### src/rtl/memsync_responder.sv
// MEMSync allocate responder: round-robin arbitration of per-bank allocate
// requests, beat-level row copy (optional writeback, then fill) over a
// valid/ready memory port, and a one-cycle sync pulse to the granted bank.
module memsync_responder #(
  parameter int BGWIDTH   = 2,
  parameter int BAWIDTH   = 2,
  parameter int CHWIDTH   = 6,
  parameter int ADDRWIDTH = 17,
  parameter int BEATWIDTH = 3
) (
  input  logic                                                          clk,
  input  logic                                                          reset_n,
  input  logic [2**BGWIDTH-1:0][2**BAWIDTH-1:0]                         alloc_req,
  input  logic [2**BGWIDTH-1:0][2**BAWIDTH-1:0]                         wb_req,
  input  logic [2**BGWIDTH-1:0][2**BAWIDTH-1:0][ADDRWIDTH-1:0]          RowId,
  input  logic [2**BGWIDTH-1:0][2**BAWIDTH-1:0][ADDRWIDTH-1:0]          evRowId,
  input  logic [2**BGWIDTH-1:0][2**BAWIDTH-1:0][CHWIDTH-1:0]            cRowId,
  output logic [2**BGWIDTH-1:0][2**BAWIDTH-1:0]                         sync,
  output logic                                                          mem_valid,
  input  logic                                                          mem_ready,
  output logic                                                          mem_we,
  output logic [BGWIDTH-1:0]                                            mem_bg,
  output logic [BAWIDTH-1:0]                                            mem_ba,
  output logic [ADDRWIDTH-1:0]                                          mem_row,
  output logic [CHWIDTH-1:0]                                            mem_crow,
  output logic [BEATWIDTH-1:0]                                          mem_beat,
  output logic                                                          busy
);

  localparam int BIDX  = BGWIDTH + BAWIDTH;
  localparam int NBANK = 2**BIDX;

  typedef enum logic [2:0] {IDLE, WB, FILL, SYNC, GUARD} state_t;

  state_t                 state_q, state_d;
  logic [BIDX-1:0]        ptr_q, ptr_d;
  logic [BIDX-1:0]        gnt_q, gnt_d;
  logic [ADDRWIDTH-1:0]   row_q, row_d;
  logic [ADDRWIDTH-1:0]   evrow_q, evrow_d;
  logic [CHWIDTH-1:0]     crow_q, crow_d;
  logic [BEATWIDTH-1:0]   beat_q, beat_d;

  // Flat views: packed [bg][ba] flattens to index {bg,ba}
  logic [NBANK-1:0]                req_flat;
  logic [NBANK-1:0]                wb_flat;
  logic [NBANK-1:0][ADDRWIDTH-1:0] row_flat;
  logic [NBANK-1:0][ADDRWIDTH-1:0] evrow_flat;
  logic [NBANK-1:0][CHWIDTH-1:0]   crow_flat;
  logic [NBANK-1:0]                sync_flat;

  assign req_flat   = alloc_req;
  assign wb_flat    = wb_req;
  assign row_flat   = RowId;
  assign evrow_flat = evRowId;
  assign crow_flat  = cRowId;
  assign sync       = sync_flat;

  logic            found;
  logic [BIDX-1:0] pick;
  logic            last_beat;

  assign last_beat = (beat_q == '1);

  // Round-robin search: first requester at or after the pointer, wrapping
  always_comb begin
    found = 1'b0;
    pick  = '0;
    for (int unsigned i = 0; i < NBANK; i++) begin
      if (!found && req_flat[ptr_q + BIDX'(i)]) begin
        found = 1'b1;
        pick  = ptr_q + BIDX'(i);
      end
    end
  end

  // Next-state and port outputs
  always_comb begin
    state_d   = state_q;
    ptr_d     = ptr_q;
    gnt_d     = gnt_q;
    row_d     = row_q;
    evrow_d   = evrow_q;
    crow_d    = crow_q;
    beat_d    = beat_q;
    mem_valid = 1'b0;
    mem_we    = 1'b0;
    sync_flat = '0;
    case (state_q)
      IDLE: begin
        if (found) begin
          gnt_d   = pick;
          ptr_d   = pick + BIDX'(1);
          row_d   = row_flat[pick];
          evrow_d = evrow_flat[pick];
          crow_d  = crow_flat[pick];
          state_d = wb_flat[pick] ? WB : FILL;
        end
      end
      WB: begin
        mem_valid = 1'b1;
        mem_we    = 1'b1;
        if (mem_ready) begin
          beat_d = beat_q + BEATWIDTH'(1);
          if (last_beat) state_d = FILL;
        end
      end
      FILL: begin
        mem_valid = 1'b1;
        if (mem_ready) begin
          beat_d = beat_q + BEATWIDTH'(1);
          if (last_beat) state_d = SYNC;
        end
      end
      SYNC: begin
        sync_flat[gnt_q] = 1'b1;
        state_d          = GUARD;
      end
      GUARD:   state_d = IDLE;
      default: state_d = IDLE;
    endcase
  end

  assign mem_bg   = gnt_q[BIDX-1:BAWIDTH];
  assign mem_ba   = gnt_q[BAWIDTH-1:0];
  assign mem_row  = (state_q == WB) ? evrow_q : row_q;
  assign mem_crow = crow_q;
  assign mem_beat = beat_q;
  assign busy     = (state_q != IDLE);

  // State, grant latch and beat counter registers
  always_ff @(posedge clk or negedge reset_n) begin
    if (!reset_n) begin
      state_q <= IDLE;
      ptr_q   <= '0;
      gnt_q   <= '0;
      row_q   <= '0;
      evrow_q <= '0;
      crow_q  <= '0;
      beat_q  <= '0;
    end else begin
      state_q <= state_d;
      ptr_q   <= ptr_d;
      gnt_q   <= gnt_d;
      row_q   <= row_d;
      evrow_q <= evrow_d;
      crow_q  <= crow_d;
      beat_q  <= beat_d;
    end
  end

endmodule

### config.mk
export PLATFORM = asap7
export DESIGN_NAME = memsync_responder
export DESIGN_NICKNAME = d
export VERILOG_FILES = /design/src/rtl/memsync_responder.sv
export SDC_FILE = /design/constraint.sdc
export NUM_CORES = 1
export LEC_CHECK = 0
export BUFFER_PORTS_ARGS = -buffer_cell BUFx2_ASAP7_75t_R
export CAP_MARGIN = 25
export CORE_AREA = 1 1 23.8 24
export CORNER = TC
export CTS_BUF_LIST = BUFx8_ASAP7_75t_R
export DETAILED_ROUTE_END_ITERATION = 10
export DIE_AREA = 0 0 24.8 25
export GPL_ROUTABILITY_DRIVEN = 0
export GPL_TIMING_DRIVEN = 0
export PLACE_DENSITY = 0.77
export RECOVER_POWER = 100
export SLEW_MARGIN = 10
export SYNTH_ARGS = -nofsm -noshare
export SYNTH_HDL_FRONTEND = slang
export SYNTH_SLANG_ARGS = --single-unit
### constraint.sdc
# times in ps, capacitances in fF
create_clock -name clk -period 1310 [get_ports clk]
set_input_delay 196.5 -clock clk [delete_from_list [all_inputs] [get_ports clk]]
set_output_delay 196.5 -clock clk [all_outputs]
set_load 3 [all_outputs]
After elaboration in Yosys (flattened, before gate mapping)
Index checks and enable logic that the tools add are counted.

Multiplexer cells: 85. Order comparisons: 19. Add/sub/neg operators: 17. Equal/unequal tests: 9. Reductions and logical operators: 37.

Operators by type and width (count): 17-bit binary-select mux with 4-bit select (2); 4-bit by 5-bit < comparator with 1-bit output (second input constant) (18); 1-bit binary-select mux with 4-bit select (17); 4-bit 2-to-1 mux (16); 17-bit 2-to-1 mux (3); 1-bit 2-to-1 mux (36); 4-bit adder (second input constant) (8); 6-bit binary-select mux with 4-bit select (1); 4-bit by 3-bit adder with 4-bit output (second input constant) (4); 1-bit logical AND (16); 16-bit 2-to-1 mux (1); 1-bit logical NOT (15); 3-bit 2-to-1 mux (5); 3-bit case mux with 4 select lines (1); 2-bit inequality test (second input constant) (5); 4-bit by 1-bit adder with 4-bit output (second input constant) (2); 4-bit by 2-bit adder with 4-bit output (second input constant) (2); 3-bit by 2-bit equality test with 1-bit output (second input constant) (2); 6-bit 2-to-1 mux (1); 5-bit AND reduction (1); 1-bit demux with 4-bit select (1); 4-bit by 1-bit >= comparator with 1-bit output (second input constant) (1); 2-bit AND reduction (2); 3-bit by 1-bit adder with 3-bit output (second input constant) (1); 6 further kinds (6).

Register bits: 54. Output and inout bits: 49. Input port bits: 675.

Depth between registers and ports, before layout
Gate-level depths: netlist (run 1).

Depth in word-level cells: 53. Depth in mapped cells: 20.

Worst setup path after synthesis (run 1)
No wires, ideal clock.

Path type: input to register. Start: input port alloc_req[3] in the netlist's numbering. End: register state_q[0]. Data required time: 1291.0 ps. Stages: 16. Path slack: 592.8 ps. Setup time: 19.0 ps. Path buffers: 3. Data arrival time: 698.2 ps. Cells stage by stage: NAND2x1 > OA211x2 > OA33x2 > NAND3x1 > AOI211x1 > AND4x2 > BUFx4f > OA211x2 > AOI211x1 > BUFx3 > BUFx2 > AND3x1 > AOI221x1 > OA33x2 > NAND2x1 > OA31x2.

Word-level cells in the longest chain between the ends: 53. Elaborated cells between the ends (all ways): 101.

Ends and longest elaborated chain: from (decl) (RTL line 13) `input logic [2**BGWIDTH-1:0][2**BAWIDTH-1:0] alloc_req,`; 1-bit binary-select mux with 4-bit select (RTL line 69) `if (!found && req_flat[ptr_q + BIDX'(i)]) begin`; 1-bit 2-to-1 mux (not written as such) (RTL line 69); 1-bit 2-to-1 mux (RTL line 69); 1-bit logical NOT (RTL line 69); 1-bit logical AND (RTL line 69); 1-bit 2-to-1 mux (RTL line 69); 1-bit logical NOT (RTL line 69); 1-bit logical AND (RTL line 69); (+37 left out); 1-bit logical NOT (RTL line 69); 1-bit logical AND (RTL line 69); 4-bit 2-to-1 mux (RTL line 69); 1-bit binary-select mux with 4-bit select (RTL line 96) `state_d = wb_flat[pick] ? WB : FILL;`; 1-bit 2-to-1 mux (not written as such) (RTL line 96); 2-bit 2-to-1 mux (RTL line 96); 3-bit 2-to-1 mux (RTL line 90) `if (found) begin`; 3-bit case mux with 4 select lines (RTL line 88) `case (state_q)`; to (signal assigned) (RTL line 141) `state_q <= state_d;`; to (decl) (RTL line 35) `state_t state_q, state_d;`.

Parallel ways exist; a longest one is shown, timed or not. The select of a mux whose other input is x is not followed. A chain may end at the register's enable or synchronous reset.

Worst setup path after layout (run 1)
Start: input port alloc_req[7] in the netlist's numbering. End: register evrow_q[0].

Word-level cells in the longest chain between the ends: 50. Elaborated cells between the ends (all ways): 97.

Ends and longest elaborated chain: 1-bit binary-select mux with 4-bit select (RTL line 69); 1-bit 2-to-1 mux (not written as such) (RTL line 69); 1-bit 2-to-1 mux (RTL line 69); 1-bit logical NOT (RTL line 69); 1-bit logical AND (RTL line 69); 1-bit 2-to-1 mux (RTL line 69); 1-bit logical NOT (RTL line 69); 1-bit logical AND (RTL line 69); (+34 left out); 1-bit logical NOT (RTL line 69); 1-bit logical AND (RTL line 69); 1-bit 2-to-1 mux (RTL line 69); 1-bit logical NOT (RTL line 69); 1-bit logical AND (RTL line 69); 4-bit 2-to-1 mux (RTL line 69); 17-bit binary-select mux with 4-bit select (RTL line 94) `evrow_d = evrow_flat[pick];`; 17-bit 2-to-1 mux (not written as such) (RTL line 94); to (signal assigned) (RTL line 145) `evrow_q <= evrow_d;`; to (decl) (RTL line 39) `logic [ADDRWIDTH-1:0] evrow_q, evrow_d;`.

Parallel ways exist; a longest one is shown, timed or not. The select of a mux whose other input is x is not followed.

==> results.md, run 1 <==
- Final period util: 0.675
- FP Rows: 84
- Share of flip-flops with an asynchronous set or reset: 1.00
- Share of layout cells above drive strength 1: 0.509
- Post-Route WL: approximately 10000 um
- R2R Setup Slk: 433 ps
- Worst setup SP type: input port
- Commonest cells post-synth: 235 x AO21x1, 228 x AND3x1, 191 x BUFx2
- Input/output buffers: 723
- RSZ-0062 raised after global routing: no
- Core area: ~520 sq um
- Top-count cell post-synth: AO21x1
- Clock root cell: BUFx8
- Largest cells by area after synthesis: AO21x1 11%, DFFASRHQNx1 11%, AND3x1 11%, AO221x1 9.6%, BUFx2 7.3%
- Post-synth top area cell: AO21x1
- Cts hold-fix bufs: 0
- CTS tree: done
- #FFs+latches synth: 54
- M4 wire len: 2000 um
- CTS Buffer Depth: 2
- Initial Util: 0.368
- Setup Fix Bufs, Post-CTS: 0
- Max-Cap Viols: 0
- Worst reg2reg startpoint: ptr_q[0]
- Worst Path Required: 1345 ps
- Worst setup path endpoint: evrow_q[0]
- Clock Skew: 3.99 ps
- Clock buffer count from CTS: 5
- Final net count: around 3100
- Max Freq: about 1.1 GHz
- Reg2Reg Depth: 17
- H-Tree Depth: 2
- Yosys top cell area share: 0.108
- FF-to-FF End: evrow_q[0]
- Mapped Cells: 1686
- Routed vias/inst: 9.07
- CTS sink count: 54
- Routed M3 length: 4460 um
- Clk Latency, worst-skew pair: 53 ps
- WL M2: 3070 um
- Total die area: 620 sq um
- Setup violations, final: 0
- DR pass1 iterations: 4
- Ant diodes: 0
- Tightest Hold Check Type: reg2reg
- Chip height: 25 um
- Seq/Total Area, Yosys: 0.108
- Max Used Layer: M7
- Critical path arrival: 919 ps
- Syn_area_per_cell: between 0.1 and 0.15 sq um
- Critical path class: in2reg
- Worst setup path start: alloc_req[7]
- Global-route wire length before repair: ~14000 um
- Vias after detailed routing: 23900
- Post-CTS sizing: 0
- Total track usage: 0.188
- Crit path capture type: flip-flop
- Layout overhead on the synthesized area: 32.2%
- Avg WL per Cell: 3.92 um
- Routed Antenna Nets: 0
- DP Wirelength: 8820 um
- Vias in the first global route: between 20000 and 25000
- Ports: 724
- Global route overflow: 0
- DRC viols: 0
- Initial DRC count: 766
- Unique masters post-synth: 41
- Die Wd: between 20 and 25 um
- Final Hold Fails: 0
- Yosys Warn Count: 1
- Critical Path Fanout Max: 10
- Slew @ Worst Pin: 264 ps
- Outcome: complete, no violations
- Pins Over Slew Limit: 0
- Slew margin rel.: 0.174
- Ys flop type: DFFASRHQNx1
- Minimum clock period: just under 900 ps
- Reg clk slew, reported paths: between 20 and 25 ps
- Total negative slack: 0 ps
- Mapped Area: 190 sq um
- Pin count of the biggest net entering global routing: 55
## metal layers
metal	GRT usage	vias to the layer above
M1	-	8134
M2	0.383	12100
M3	0.358	3012
M4	0.110	582
M5	0.0733	40
M6	0.000708	8
M7	0.00127	-
## layout by cell type, fill, tap and decap left out, types with 2 or more instances in the layout
cell type    Yosys  final
BUFx2          191    921
AO21x1         235    235
AND3x1         228    228
AO221x1        125    125
OR3x1           88     88
OA21x2          81     81
INVx1           79     79
AND2x2          74     74
OA211x2         74     74
NAND2x1         63     64
AOI211x1        56     56
DFFASRHQNx1     54     54
TIEHIx1          1     54
AO32x1          51     51
OAI21x1         50     50
AOI221x1        44     44
OA22x2          41     41
NOR2x1          19     19
XNOR2x2         16     16
AOI21x1         15     15
OR4x1           13     13
AO211x2         10     10
BUFx3           13      8
NAND3x1          7      7
OR2x2            6      6
AO22x1           6      6
AOI22x1          6      6
OA33x2           5      5
AND5x1           5      5
NOR3x1           5      5
AND4x1           4      5
BUFx8            0      5
BUFx6f           4      3
OAI22x1          3      3
AO222x2          3      3
OA31x2           2      2
XOR2x2           2      2
AO31x2           2      2
## sequential cells by signal, indices dropped and copies added (netlist names)
register / flops
gnt_q: 4
evrow_q: 17
mem_beat: 3
ptr_q: 4
mem_crow: 6
row_q: 17
state_q: 3
## kinds of logic after synthesis
logic type | Yosys count | synth area share
compound gates | 809 | 0.530
flops | 54 | 0.108
other cells | 1 | 0.000231
xor+xnor | 18 | 0.0152
buf+inv | 289 | 0.102
simple gates | 515 | 0.245
## stage by stage
step	utilization	cell area (sq um)	instances	hold WS, ps	setup WS (ps)
6_report	0.486	251	2638	74.4	425
5_1_grt	0.486	251	2638	76.4	414
4_1_cts	0.487	251	2638	74.3	493
3_5_place_dp	0.484	250	2630	74.6	435
3_3_place_gp	0.484	250	2630	73.7	445
2_1_floorplan	-	192	1739	66.5	593
## worst min-delay path by stage
stage                     slack (ps)     start       end  cells after the start
after floorplan                   67  gnt_q[3]  gnt_q[3]                      1
after global placement            74  gnt_q[3]  gnt_q[3]                      1
after detailed placement          75  gnt_q[3]  gnt_q[3]                      1
after CTS                         74  gnt_q[3]  gnt_q[3]                      1
after global routing              76  row_q[9]  row_q[9]                      2
final                             74  gnt_q[3]  gnt_q[3]                      1
## critical path: stages
cell,delay (ps)
BUFx2,18
NAND2x1,12
OA211x2,38
OA33x2,32
NAND3x1,25
AOI211x1,55
AND4x1,55
BUFx2,39
AO32x1,35
AOI211x1,73
NAND2x1,96
BUFx2,60
BUFx2,52
AO221x1,43
OA21x2,24
OA22x2,24
AO221x1,25
## area by class of cell
| type | count | area [sq um] |
|---|---|---|
| clock inverter | 3 | 0.510 |
| clock buffer | 5 | 0.875 |
| inverter | 79 | 3.46 |
| timing repair buffer | 723 | 52.7 |
| sequential | 54 | 20.5 |
| tap | 168 | 4.90 |
| multi-input combinational | 1342 | 150 |
| fill | 2813 | 265 |
| tie | 54 | 2.36 |
| buffer | 210 | 15.7 |
Power of run 1 is left out: the tool's default activity adds up to more than one toggle a clock period on the data nets, which glitch-free logic cannot reach.
==> run 2, diff against run 1 <==
- PLACE_DENSITY: 0.77 -> 0.79
- clock period: 1310 -> 715 ps (I/O delays scaled with it)
==> run 2 against run 1 <==
Net effect:
- first-iteration DRC count increased by 5.1%
- critical path depth increased by 2
- worst hold slack got worse by 14 ps
- clock skew decreased by 0.12 ps
- critical path type is now reg2reg
- largest cell class unchanged
==> results.md, run 2 (synthesis results as in run 1) <==
- Vias in the first global route: 21300 (+1.3%)
- Clock Skew: 3.87 ps (-0.122 ps)
- Total track usage: 0.191 (+0.00221)
- Clk Latency, worst-skew pair: 53 ps (about the same)
- Most frequent cells in the layout: 890 x BUFx2, 235 x AO21x1, 228 x AND3x1
- Pins Over Slew Limit: 0 (unchanged)
- Worst setup SP type: flip-flop
- Global route overflow: 0 (unchanged)
- WHS: 60.6 ps (-13.8 ps)
- Layout Cells excl Fill: 2649 (+0.42%)
- Dpl cells: 2630 (unchanged)
- Commonest non-fill, non-tap cell in the layout: BUFx2
- Tightest Hold Check Type: in2async
- Setup violations, final: 0 (unchanged)
- Critical Path Fanout Max: 10 (unchanged)
- Ports: 724 (unchanged)
- Global-route wire length before repair: 13900 um (+1.2%)
- CTS sink count: 54 (unchanged)
- Clock buffer count from CTS: 5 (unchanged)
- Vias after detailed routing: 24400 (+2.0%)
- Ant diodes: 0 (unchanged)
- Worst Path Required: 762 ps (-583 ps)
- DP Wirelength: 8870 um (+0.58%)
- Outcome: complete, no violations
- Crit path capture type: flip-flop
- H-Tree Depth: 2 (unchanged)
- Core area: 516 sq um (unchanged)
- Slew margin rel.: 0.651 (+0.477)
- Critical path class: reg2reg
- Clock root cell: BUFx8
- Post-Route WL: 10400 um (+0.98%)
- Final Hold Fails: 0 (unchanged)
- DR pass1 iterations: 5 (+1)
- CTS Buffer Depth: 2 (unchanged)
- Routed vias/inst: 9.20 (+1.5%)
- Routed Antenna Nets: 0 (unchanged)
- Final period util: 0.989
- Input/output buffers: 723 (unchanged)
- Die Wd: 24.8 um (unchanged)
- Fillers: 2781 (-1.1%)
- Layout overhead on the synthesized area: 33.6%
- Final Core Density: 0.492 (+0.00532)
- Initial DRC count: 805 (+5.1%)
- FP Rows: 84 (unchanged)
- Share of layout cells above drive strength 1: 0.515 (+0.00621)
- Avg WL per Cell: 3.94 um (+0.56%)
- Chip height: 25 um (unchanged)
- CTS tree: done
- Total die area: 620 sq um (unchanged)
- Max-Cap Viols: 0 (unchanged)
- Max Freq: about 1.4 GHz
- Total negative slack: 0 ps (unchanged)
- Initial Util: 0.368 (unchanged)
- Pin count of the biggest net entering global routing: 55 (unchanged)
- Critical path arrival: 754 ps (-166 ps)
- Reg clk slew, reported paths: 21 ps (about the same)
- Slew @ Worst Pin: 112 ps (-153 ps)
- Minimum clock period: about 710 ps
- Reg2Reg Depth: 19 (+2)
- DRC viols: 0 (unchanged)
- Final net count: 3155 (+0.35%)
- RSZ-0062 raised after global routing: yes
[run 2: changes by cell type in the layout (fill, tap and decap cells not counted), sizes merged]
cell,before,now
BUF,938,949
[run 2: critical path: stages (launching register included)]
cell	delay, ps
DFFASRHQNx1	83
BUFx3	39
BUFx2	39
NAND2x1	29
OAI22x1	21
OR3x2	47
AOI22x1	26
AND4x2	47
BUFx4f	28
AO32x1	32
AOI211x1	24
BUFx6f	26
BUFx3	25
BUFx4f	32
BUFx4f	33
AND3x1	21
AO21x1	22
AO32x1	35
OA211x2	40
AO221x1	33
[run 2: per-stage QoR]
step | setup WS (ps) | area [sq um]
floorplan | 71.2 | 192
global placement | -85.4 | 250
detailed placement | -90.7 | 250
CTS | 0.168 | 252
global route | -3.01 | 254
finish | 8.16 | 254
[run 2: layer usage]
layer  GRT usage  vias to the layer above  routed length [um]
M3         0.363                     3315                4510
M2         0.387                    12300                3090
M6      0.000607                        4                  18
M1             -                     8153                   -
M5        0.0831                       32                 853
M7             0                        -                   0
M4         0.104                      580                1970
[run 2: final timing paths]
kind	from	end	slack [ps]
setup reg to reg	ptr_q[0]	row_q[15]	8
hold reg to reg	row_q[14]	row_q[14]	75
max in group asynchronous	reset_n	mem_crow[5]	494
min in group clk	row_q[14]	row_q[14]	75
setup / recovery	ptr_q[0]	row_q[15]	8
hold / removal	reset_n	mem_crow[3]	61
[run 2: final cells by class]
type / count / area (sq um) / share of cell area
tie cells: 54 / 2.36 / 0.00932
inverters: 79 / 3.47 / 0.0137
well taps: 168 / 4.90 / 0.0193
repair buffers: 735 / 53.8 / 0.212
clock inverters: 3 / 0.496 / 0.00196
clock buffers: 5 / 0.875 / 0.00345
multi-input cells: 1342 / 150 / 0.594
plain buffers: 209 / 16.6 / 0.0655
flip-flops and latches: 54 / 20.5 / 0.0807
[run 2: repair_timing]
item | in CTS | in global routing
pin swaps | 3 | 6
setup endpoints to repair | 45 | 42
hold buffers | 0 | 0
setup buffers | 7 | 3
endpoints found under the hold margin | 0 | 0
gates resized for setup | 11 | 38
Power of run 2 is left out for the same reason.
==> run 3, diff against run 2 <==
- GPL_ROUTABILITY_DRIVEN: 0 -> unset
- GPL_TIMING_DRIVEN: 0 -> unset
==> run 3 against run 2 <==
Net effect:
- via count shrank 6.0%
- global-route usage down 2.0 points
- wire length is 9.6% lower
- critical path depth fell by 3
- register-to-register slack worse by 7 ps
- sequential share of layout area up 0.21 points
==> results.md, run 3 (synthesis results as in run 1) <==
- CTS sink count: 54 (unchanged)
- Worst setup SP type: flip-flop
- Global route overflow: 0 (unchanged)
- Clk Latency, worst-skew pair: 55 ps (+2 ps)
- Worst path buffer plus inverter count: 3 (-4)
- Hold Startpoint: mem_ready
- Final net count: 3036 (-3.8%)
- Pins Over Slew Limit: 0 (unchanged)
- Crit path capture type: flip-flop
- Share of layout cells above drive strength 1: 0.490 (-0.0249)
- CTS tree: done
- Slew margin rel.: 0.341 (-0.311)
- DR pass1 iterations: 5 (unchanged)
- WHS Path Cells: 3
- Vias after detailed routing: 22900 (-6.0%)
- Initial Util: 0.368 (unchanged)
- Routed vias/inst: 9.06 (-1.6%)
- H-Tree Depth: 2 (unchanged)
- Worst reg2reg startpoint: ptr_q[2]
- Reg2Reg Depth: 16 (-3)
- Max Freq: 1.40 GHz (-0.98%)
- Clock buffer count from CTS: 5 (unchanged)
- Post-route cell area: 247 sq um (-2.6%)
- Input/output buffers: 723 (unchanged)
- WL M2: 2790 um (-9.6%)
- Final period util: 0.998 (+0.00983)
- M4 wire len: 1840 um (-6.7%)
- Tightest Hold Check Type: in2reg
- Slowest-stage cell, CP: AO32x1
- Die Wd: 24.8 um (unchanged)
- Ant diodes: 0 (unchanged)
- Commonest non-fill, non-tap cell in the layout: BUFx2
- Clock root cell: BUFx8
- Outcome: complete, no violations
- Minimum clock period: 714 ps (+7.03 ps)
- Worst Path Required: 764 ps (+2 ps)
- DP Wirelength: 7670 um (-14%)
- Largest stage delay, worst path: 64 ps (-19 ps)
- CTS Buffer Depth: 2 (unchanged)
- Placer Congestion: 0.699
- Setup violations, final: 0 (unchanged)
- Post-Route WL: 9440 um (-9.6%)
- Core area: 516 sq um (unchanged)
- Crit-path cells: BUFx6f > OR3x1 > AO21x1 > OA33x2 > NAND3x2 > AOI211x1 > BUFx3 > AND5x1 > AO31x2 > AO32x1 > OR5x2 > OA21x2 > BUFx6f > AO32x1 > OA211x2 > AO221x1
- Routed M3 length: 4100 um (-9.0%)
- Ports: 724 (unchanged)
- FP Rows: 84 (unchanged)
- Reg clk slew, reported paths: 24 ps (+2 ps)
- Max-Cap Viols: 0 (unchanged)
- DP Area: 244 sq um (-2.2%)
- Total track usage: 0.171 (-0.0195)
- Cts hold-fix bufs: 0 (unchanged)
- Pin count of the biggest net entering global routing: 64 (+16%)
- Critical Path Fanout Max: 59 (+49)
- R2R Setup Slk: 1 ps (-7 ps)
- Clock Skew: 3.93 ps (+0.0664 ps)
- Avg WL per Cell: 3.73 um (-5.3%)
- Chip height: 25 um (unchanged)
- Vias in the first global route: 20000 (-6.1%)
- Crit path max-delay family: compound AO/OA/AOI/OAI gates
- FF-to-FF End: row_q[8]
- Initial DRC count: 793 (-1.5%)
- Critical path class: reg2reg
- Slew @ Worst Pin: 211 ps (+99.5 ps)
- Global-route wire length before repair: 12800 um (-8.1%)
- DRC viols: 0 (unchanged)
- Routed Antenna Nets: 0 (unchanged)
- Final Hold Fails: 0 (unchanged)
- Hold Path End: mem_beat[0]
- Most frequent cells in the layout: 729 x BUFx2, 234 x AO21x1, 228 x AND3x1
- Total die area: 620 sq um (unchanged)
- Critical path arrival: 763 ps (+9 ps)
- Layout overhead on the synthesized area: 30.2%
[run 3: cell types whose count changed in the layout (fill, tap and decap cells not counted), moves of 2 or more]
cell,previous run,this run
BUFx4f,13,2
NAND3x2,3,1
BUFx10,0,3
OR3x2,3,0
BUFx2,890,729
NAND3x1,4,6
BUFx3,33,50
BUFx6f,8,41
OR3x1,85,88
[run 3: worst max-delay path by stage]
| stage | from | endpoint | slack, ps | cells after the start |
|---|---|---|---|---|
| 4_1_cts | ptr_q[1] | row_q[8] | 2 | 16 |
| 5_1_grt | ptr_q[2] | row_q[8] | -3 | 16 |
| 3_5_place_dp | ptr_q[1] | row_q[8] | 0.6 | 16 |
| 3_3_place_gp | ptr_q[1] | row_q[8] | 7 | 16 |
| 6_report | ptr_q[2] | row_q[8] | 1 | 16 |
| 2_1_floorplan | ptr_q[0] | state_q[0] | 71 | 17 |
[run 3: metal layers]
layer	part of all wire	global-route usage	vias to the layer above
M1	-	-	7916
M2	0.30	0.350	11500
M3	0.43	0.327	2976
M4	0.19	0.0990	509
M5	0.075	0.0649	0
M6	0	0	0
M7	0	0	-
[run 3: through the flow]
stage / std cells / worst slack (ps) / hold WS, ps / TNS (ps) / utilization
floorplan: 1739 / 71.2 / 66.5 / 0 / -
global placement: 2507 / 6.52 / 75.1 / 0 / 0.473
detailed placement: 2507 / 0.572 / 75.2 / 0 / 0.473
CTS: 2515 / 1.67 / 71.5 / 0 / 0.476
global route: 2530 / -2.95 / 73.5 / -2.95 / 0.479
finish: 2530 / 1.13 / 74.7 / 0 / 0.479
[run 3: worst register-to-register path, stage delays in order, from the launching register on]
cell         delay [ps]
DFFASRHQNx1          63
BUFx6f               30
OR3x1                74
AO21x1               33
OA33x2               48
NAND3x2              26
AOI211x1             27
BUFx3                32
AND5x1               25
AO31x2               24
AO32x1               32
OR5x2                57
OA21x2               30
BUFx6f               24
AO32x1              113
OA211x2              36
AO221x1              34
[run 3: repair_timing]
item                       4_1_cts  5_1_grt
gates resized for setup          1        8
gates cloned                     0        2
setup buffers                    0       12
setup endpoints to repair        8       40
pin swaps                        0        7
[run 3: final cells by class]
class | count | area, sq um
tap | 168 | 4.90
sequential | 54 | 20.5
timing repair buffer | 825 | 64.3
clock buffer | 5 | 0.875
fill | 2544 | 269
clock inverter | 3 | 0.350
multi-input combinational | 1342 | 150
inverter | 79 | 3.48
tie | 54 | 2.36
Power of run 3 is left out for the same reason.
